`config.mk`:
```
export PLATFORM = ihp-sg13g2
export DESIGN_NAME = rr_decode_arbiter
export DESIGN_NICKNAME = d
export VERILOG_FILES = /design/src/rtl/arb_pkg.sv /design/src/rtl/onehot_dec2.sv /design/src/rtl/rr_decode_arbiter.sv
export SDC_FILE = /design/constraint.sdc
export NUM_CORES = 1
export LEC_CHECK = 0
export BUFFER_PORTS_ARGS = -buffer_cell sg13g2_buf_2
export CORE_AREA = 25 25 88 91
export DETAILED_ROUTE_END_ITERATION = 10
export DIE_AREA = 0 0 113 116
export PLACE_DENSITY = 0.61
export REMOVE_ABC_BUFFERS = 1
export SLEW_MARGIN = 25
export SYNTH_ARGS = -nofsm -noshare
export SYNTH_HDL_FRONTEND = slang
export SYNTH_HIERARCHICAL = 1
export SYNTH_SLANG_ARGS = --single-unit
```
`constraint.sdc`:
```
create_clock -name clk -period 1.4 [get_ports clk]
set_clock_uncertainty 0.15 [all_clocks]
set_input_delay 0.07 -clock clk [delete_from_list [all_inputs] [get_ports clk]]
set_output_delay 0.07 -clock clk [all_outputs]
set_load 0.03 [all_outputs]
```
`src/rtl/arb_pkg.sv`:
```
// Shared definitions for the round-robin decode arbiter: state encoding,
// requester count and the reset value of the round-robin pointer.
package arb_pkg;

    localparam int unsigned N_REQ = 4;
    localparam int unsigned IDX_W = 2;

    typedef enum logic [1:0] {
        ST_IDLE  = 2'd0,
        ST_GRANT = 2'd1,
        ST_GAP   = 2'd2
    } arb_state_e;

    // Pointer starts at the last client so client 0 wins first after reset
    localparam logic [IDX_W-1:0] LAST_IDX_RST = 2'd3;

endpackage

```
`src/rtl/onehot_dec2.sv`:
```
// Enabled 2-to-4 one-hot decoder; all-zero output while disabled.
module onehot_dec2
    import arb_pkg::*;
(
    input  logic [IDX_W-1:0] idx,
    input  logic             en,
    output logic [N_REQ-1:0] dec_c
);

    always_comb begin
        dec_c = '0;
        if (en) begin
            dec_c[idx] = 1'b1;
        end
    end

endmodule

```
`src/rtl/rr_decode_arbiter.sv`:
```
// Four-client round-robin arbiter with hold limit and a guaranteed dead cycle
// between owners; the one-hot grant is registered from the decoded next index.
module rr_decode_arbiter
    import arb_pkg::*;
#(
    parameter int unsigned MAX_HOLD = 8,
    parameter int unsigned CNT_W    = 4
) (
    input  logic             clk,
    input  logic             rst_n,
    input  logic [N_REQ-1:0] req,
    input  logic             owner_release,
    output logic [N_REQ-1:0] grant,
    output logic [IDX_W-1:0] grant_idx,
    output logic             grant_valid,
    output logic             timeout
);

    localparam logic             HOLD_EN   = (MAX_HOLD != 0);
    localparam logic [CNT_W-1:0] HOLD_LAST = CNT_W'((MAX_HOLD == 0) ? 0 : MAX_HOLD - 1);

    arb_state_e       state_q, state_d;
    logic [IDX_W-1:0] idx_d;
    logic [IDX_W-1:0] last_q, last_d;
    logic [CNT_W-1:0] cnt_q, cnt_d;
    logic             valid_d;
    logic             timeout_d;
    logic [N_REQ-1:0] grant_d;
    logic [IDX_W-1:0] winner;

    // Rotate so the search starts after the last owner, pick lowest, rotate back
    function automatic logic [IDX_W-1:0] rr_pick(input logic [N_REQ-1:0] r,
                                                 input logic [IDX_W-1:0] last);
        logic [IDX_W-1:0] start;
        logic [6:0]       dbl;
        logic [N_REQ-1:0] rot;
        logic [IDX_W-1:0] off;
        start = last + 2'd1;
        dbl   = {r[2:0], r};
        rot   = dbl[start +: 4];
        off   = '0;
        for (int i = 3; i >= 0; i--) begin
            if (rot[i]) begin
                off = 2'(i);
            end
        end
        return start + off;
    endfunction

    assign winner = rr_pick(req, last_q);

    always_comb begin
        state_d   = state_q;
        idx_d     = grant_idx;
        last_d    = last_q;
        cnt_d     = cnt_q;
        valid_d   = 1'b0;
        timeout_d = 1'b0;
        case (state_q)
            ST_IDLE: begin
                if (req != '0) begin
                    state_d = ST_GRANT;
                    idx_d   = winner;
                    last_d  = winner;
                    cnt_d   = '0;
                    valid_d = 1'b1;
                end
            end
            ST_GRANT: begin
                // A release wins over a simultaneous hold-limit hit
                if (owner_release || !req[grant_idx]) begin
                    state_d = ST_GAP;
                end else if (HOLD_EN && (cnt_q == HOLD_LAST)) begin
                    state_d   = ST_GAP;
                    timeout_d = 1'b1;
                end else begin
                    valid_d = 1'b1;
                    cnt_d   = cnt_q + CNT_W'(1);
                end
            end
            ST_GAP: begin
                state_d = ST_IDLE;
            end
            default: begin
                state_d = ST_IDLE;
            end
        endcase
    end

    onehot_dec2 u_dec (
        .idx   (idx_d),
        .en    (valid_d),
        .dec_c (grant_d)
    );

    always_ff @(posedge clk or negedge rst_n) begin
        if (!rst_n) begin
            state_q     <= ST_IDLE;
            grant       <= '0;
            grant_idx   <= '0;
            grant_valid <= 1'b0;
            timeout     <= 1'b0;
            cnt_q       <= '0;
            last_q      <= LAST_IDX_RST;
        end else begin
            state_q     <= state_d;
            grant       <= grant_d;
            grant_idx   <= idx_d;
            grant_valid <= valid_d;
            timeout     <= timeout_d;
            cnt_q       <= cnt_d;
            last_q      <= last_d;
        end
    end

endmodule

```
==> results of run 1 <==
through the flow:
| stage | instance area, um2 | util |
|---|---|---|
| CTS | 1730 | 0.431 |
| global placement | 1650 | 0.411 |
| floorplan | 1480 | - |
| finish | 1730 | 0.431 |
| global route | 1730 | 0.431 |
| detailed placement | 1650 | 0.411 |
cell usage after synthesis, drive strengths merged:
cell type,count,share of area
o21ai,8,0.048
nor2,7,0.034
and2,1,0.0060
nor4,3,0.029
mux2,1,0.013
buf,1,0.016
nand3b,1,0.0085
a21oi,3,0.018
a21o,1,0.0085
nand4,1,0.0072
a22oi,2,0.014
nand2b,5,0.030
nor3,2,0.022
nand3,3,0.018
nor2b,8,0.056
xnor2,4,0.039
dfrbpq,16,0.52
or3,1,0.0085
mux4,2,0.051
xor2,1,0.0097
nand2,4,0.019
and3,1,0.0085
inv,4,0.014
placed cells by master, fill, tap and decap left out, drive strengths merged:
master       netlist  final
nor2b              8      8
nand3b             1      1
nand2b             5      5
and2               1      1
xnor2              4      4
nand2              4      4
nand4              1      1
nand3              3      3
nor3               2      2
dlygate4sd3        0      2
mux4               2      2
o21ai              8      8
nor2               7      7
dfrbpq            16     16
a21oi              3      3
buf                1     25
and3               1      1
xor2               1      1
a21o               1      1
nor4               3      3
or3                1      1
a22oi              2      2
mux2               1      1
inv                4      4
power groups by stage:
stage | clock, uW | sequential, uW | combinational (uW)
after detailed placement | 0 | 940 | 628
after global placement | 0 | 936 | 624
after global routing | 188 | 948 | 701
final | 162 | 933 | 628
after floorplan | 0 | 997 | 383
after CTS | 169 | 931 | 637
cell type report:
| cell class | count | area, um2 | area share |
|---|---|---|---|
| Inverter | 4 | 21.8 | 0.0126 |
| Multi-Input combinational cell | 59 | 673 | 0.389 |
| Sequential cell | 16 | 786 | 0.454 |
| Timing Repair Buffer | 22 | 203 | 0.118 |
| Clock buffer | 5 | 45.4 | 0.0262 |
flip-flops by register name (all words and copies together) (netlist names):
signal / flops
state_q: 2
grant: 4
grant_valid: 1
grant_idx: 2
last_q: 2
cnt_q: 4
timeout: 1
how the worst max path moves through the flow:
stage                            from                  to
6_report       grant_idx[0]$_DFF_PN0_  grant[0]$_DFF_PN0_
5_1_grt         last_q[0]$_DFFE_PN1P_  grant[3]$_DFF_PN0_
4_1_cts         last_q[0]$_DFFE_PN1P_  grant[3]$_DFF_PN0_
3_5_place_dp    last_q[0]$_DFFE_PN1P_  grant[3]$_DFF_PN0_
3_3_place_gp    last_q[0]$_DFFE_PN1P_  grant[3]$_DFF_PN0_
2_1_floorplan  grant_idx[0]$_DFF_PN0_  grant[0]$_DFF_PN0_
logic make-up after synthesis:
kind of cell	after synthesis	share of synthesized area
buf+inv	5	0.0302
flops	16	0.522
compound gates	14	0.0893
mux	3	0.0640
simple gates	37	0.246
xor+xnor	5	0.0483
timing repair:
action,CTS,global route
endpoints found under the hold margin,5,0
endpoints found under the setup margin,0,4
hold buffers,2,0
resized for setup,0,1
worst min-delay path: stages:
cell,delay [ns]
buf_2,0.09
o21ai_1,0.06
nand4_1,0.07
o21ai_1,0.06
inv_1,0.03
metal layers:
metal	vias up	track usage
Metal4	0	0
Metal5	-	0
Metal2	289	0.0735
Metal1	345	-
Metal3	12	0.0484
==> metrics, run 1 <==
GRT overflow=0; Via density=6.09; drt drc=0; r2r setup slk=0.14 ns; Post-Syn Instances=80; Die Ht=approximately 120 um; CP Capture Type=flop; Hold Path Sink=last_q[1]$_DFFE_PN1P_; CTS tree=built; slowest CP cell=mux4_1; H-tree depth=2; max-fanout violation count=0; RR Endpoint=grant[0]$_DFF_PN0_; hold path cells=5; Internal=1230 uW; MaxCap Viol Count=0; die width=approximately 110 um; Worst-path clk slew=0.05 ns; cell area after synthesis=1500 um2; Req. time, crit path=1.31 ns; Critical R2R Launch=grant_idx[0]$_DFF_PN0_; filler cell count=252; Routed wire per std cell=23.2 um; Clock Power Share=0.094; Leak Pwr=0.148 uW; row count=17; Metal2 Wirelength=1380 um; FMAX=794 MHz; Critical Path Fanout Max=4; worst path cell trace=mux4_1, nand2b_1, a22oi_1, nor2b_2, nor2b_2; DP HPWL=1990 um; Sw Ratio=0.287; Post-Layout Cell Count=~110; critical path type=reg -> reg; Startpoint Class=flop; RSZ-0062 raised after global routing=false; pwr/cell area=about 1000 nW/um2; final total power=between 1500 and 2000 uW; relative slew slack=0.912; PortBufs=14; largest net degree at the start of global routing=9; sequential power share=0.541; Final Hold Vio Count=0; Setup TNS=0 ns; switching power=approximately 490 uW; HP Class=in -> reg; status=completed; Max Root-Sink Buffers=2; post-synthesis register bit count=16; slew at the pin closest to its max-slew limit=0.222 ns; vias in the first global route=666; total CTS buffers=5; sequential area share after synthesis=0.522; Routed Wire Length=between 2000 and 2500 um; die area=13,100 um2; worst r2r path cells=5; core footprint=between 4000 and 5000 um2; number of setup buffers added after CTS=0; Comb power frac=0.364; initial antenna violation count=0; Final Critical Period=1.26 ns; Metal3 wire len=1060 um; pre-CTS setup slack=0.0910 ns; Yosys warnings=4; Clock Sinks=16; Placed Cells=99; RePlAce Congestion=between 0.4 and 0.5; n_diodes=0; max-slew violation count=0; CP top delay family=simple AND/OR/NAND/NOR gates; initial DRC count=32; hold slack=~0.13 ns; Worst EP arrival=1.17 ns; max incr delay on CP=0.24 ns; Tap Cells=0; setup violators final=0; Worst path most repeated cell=nor2b_2; Pre-Repair DR Iteration Count=4; fin crit share=0.899; total track usage=0.0299; initial core utilization=0.375; HP Start=req[0]; Worst path depth=5; Via Count=646; first-pass GRT wire length=4230 um; Max VDD drop=between 5000 and 6000 uV; latest clock arrival within the worst-skew pair=~0.17 ns; DR top layer=Metal4; final worst slack=~0.14 ns; num ports=15; CTS root buffer=buf_2; Crit path buffers/inverters=0; Avg Cell Area, Syn=18.8 um2; routed wl Metal4=23 um; share of layout cells above drive strength 1=0.255; DRT antenna net count=0; Yosys cell types=25; Total Nets Final=115; Area Overhead vs Synth=15.1%
Note: power is estimated with default switching activity, not from simulation.
==> inputs of run 2 (changes only) <==
--- a/config.mk
+++ b/config.mk
@@ -9,8 +9,10 @@
 export CORE_AREA = 25 25 88 91
 export DETAILED_ROUTE_END_ITERATION = 10
 export DIE_AREA = 0 0 113 116
+export MAX_ROUTING_LAYER = Metal4
 export PLACE_DENSITY = 0.61
 export REMOVE_ABC_BUFFERS = 1
+export SETUP_SLACK_MARGIN = 0.15
 export SLEW_MARGIN = 25
 export SYNTH_ARGS = -nofsm -noshare
 export SYNTH_HDL_FRONTEND = slang
==> metrics, run 2 (synthesis gave the netlist of run 1 again) <==
latest clock arrival within the worst-skew pair=0.18 ns (about the same); Tap Cells=0 (unchanged); Worst EP arrival=1.17 ns (about the same); routed wl Metal4=51 um (+120%); CTS tree=built; die area=13,100 um2 (unchanged); critical path type=reg -> reg; GRT overflow=0 (unchanged); Final Hold Vio Count=0 (unchanged); filler cell count=250 (-0.79%); Metal2 Wirelength=1640 um (+19%); drt drc=0 (unchanged); HP Class=in -> reg; FMAX=792 MHz (-0.34%); n_diodes=0 (unchanged); max-slew violation count=0 (unchanged); vias in the first global route=686 (+3.0%); RePlAce Congestion=0.571 (+23%); H-tree depth=2 (unchanged); r2r setup slk=0.14 ns (about the same); relative slew slack=0.912 (about the same); PortBufs=14 (unchanged); slew at the pin closest to its max-slew limit=0.220 ns (-0.00168 ns); num ports=15 (unchanged); Pre-Repair DR Iteration Count=4 (unchanged); Area Overhead vs Synth=23.3%; Startpoint Class=flop; Via Count=694 (+7.4%); status=completed; Routed wire per std cell=23.4 um (+0.97%); Max Root-Sink Buffers=2 (unchanged); first-pass GRT wire length=4310 um (+1.9%); Routed Wire Length=2810 um (+14%); CP Capture Type=flop; fin crit share=0.902 (+0.00309); initial antenna violation count=0 (unchanged); max-fanout violation count=0 (unchanged); core footprint=4010 um2 (unchanged); initial core utilization=0.375 (unchanged); die width=113 um (unchanged); Worst-path clk slew=0.06 ns (about the same); Max VDD drop=6000 uV (+16%); hold slack=0.162 ns (+0.0344 ns); Clock Sinks=16 (unchanged); Critical Path Fanout Max=7 (+3); RSZ-0062 raised after global routing=true; share of layout cells above drive strength 1=0.283 (+0.0286); final worst slack=0.137 ns (-0.00432 ns); commonest non-fill, non-tap cell in the layout=buf_2; pre-CTS setup slack=0.0910 ns (unchanged); Final Critical Period=1.26 ns (+0.00432 ns); most frequent cells in the layout=buf_2, buf_1, dfrbpq_1; Via density=5.78 (-5.1%); DP HPWL=1990 um (unchanged); CTS root buffer=buf_2; worst r2r path cells=5 (unchanged); Die Ht=116 um (unchanged); Req. time, crit path=1.30 ns (about the same); total CTS buffers=5 (unchanged); Leak Pwr=0.141 uW (-4.8%); Largest regs=cnt_q (4), grant (4); total track usage=0.0419 (+0.0120); pwr/cell area=998 nW/um2 (+0.23%); Metal3 wire len=1120 um (+5.9%); largest net degree at the start of global routing=9 (unchanged); Total Nets Final=129 (+12%); initial DRC count=33 (+3.1%); row count=17 (unchanged); DRT antenna net count=0 (unchanged); setup violators final=0 (unchanged); MaxCap Viol Count=0 (unchanged); Setup TNS=0 ns (unchanged); hold path cells=5 (unchanged)
run 2: timing repair:
action / in CTS / in global routing
setup buffers: 2 / 12
setup endpoints to repair: 4 / 8
pin swaps: 1 / 7
hold buffers: 2 / 0
hold endpoints to repair: 5 / 0
gates cloned: 0 / 0
gates resized for setup: 1 / 7
run 2: where the power goes:
| part | switching, uW | internal, uW |
|---|---|---|
| logic | 366 | 382 |
| registers | 81.5 | 851 |
| clock network | 97.9 | 70.7 |
| total | 546 | 1300 |
run 2: layout make-up:
cell class	count	area, um2	share of cell area
Clock buffer	5	45.4	0.0245
Timing Repair Buffer	36	308	0.167
Multi-Input combinational cell	59	684	0.369
Sequential cell	16	793	0.428
Inverter	4	21.8	0.0118
run 2: per-layer routing:
metal | track usage | part of all wire | vias to the layer above
Metal5 | - | 0 | -
Metal4 | 0 | 0.018 | 0
Metal3 | 0.0482 | 0.40 | 8
Metal2 | 0.0759 | 0.58 | 313
Metal1 | - | - | 373
run 2: final timing paths:
check | start | to
max in group asynchronous | rst_n | grant[3]$_DFF_PN0_
hold reg to reg | cnt_q[0]$_DFFE_PN0P_ | cnt_q[0]$_DFFE_PN0P_
setup reg to reg | last_q[0]$_DFFE_PN1P_ | grant[3]$_DFF_PN0_
min in group asynchronous | rst_n | grant_idx[1]$_DFF_PN0_
setup / recovery | last_q[0]$_DFFE_PN1P_ | grant[3]$_DFF_PN0_
hold / removal | req[3] | cnt_q[2]$_DFFE_PN0P_
run 2: per-stage QoR:
step	total power, uW	util	area [um2]	instances
2_1_floorplan	1380	-	1480	79
3_3_place_gp	1560	0.411	1650	99
3_5_place_dp	1570	0.411	1650	99
4_1_cts	1750	0.435	1740	108
5_1_grt	1970	0.462	1850	120
6_report	1850	0.462	1850	120
run 2: critical path: stages, from the launching register on:
cell and delay [ns]:
dfrbpq_2 0.24, mux4_1 0.25, nor3_2 0.10, xnor2_1 0.12
mux2_2 0.15, and3_1 0.12
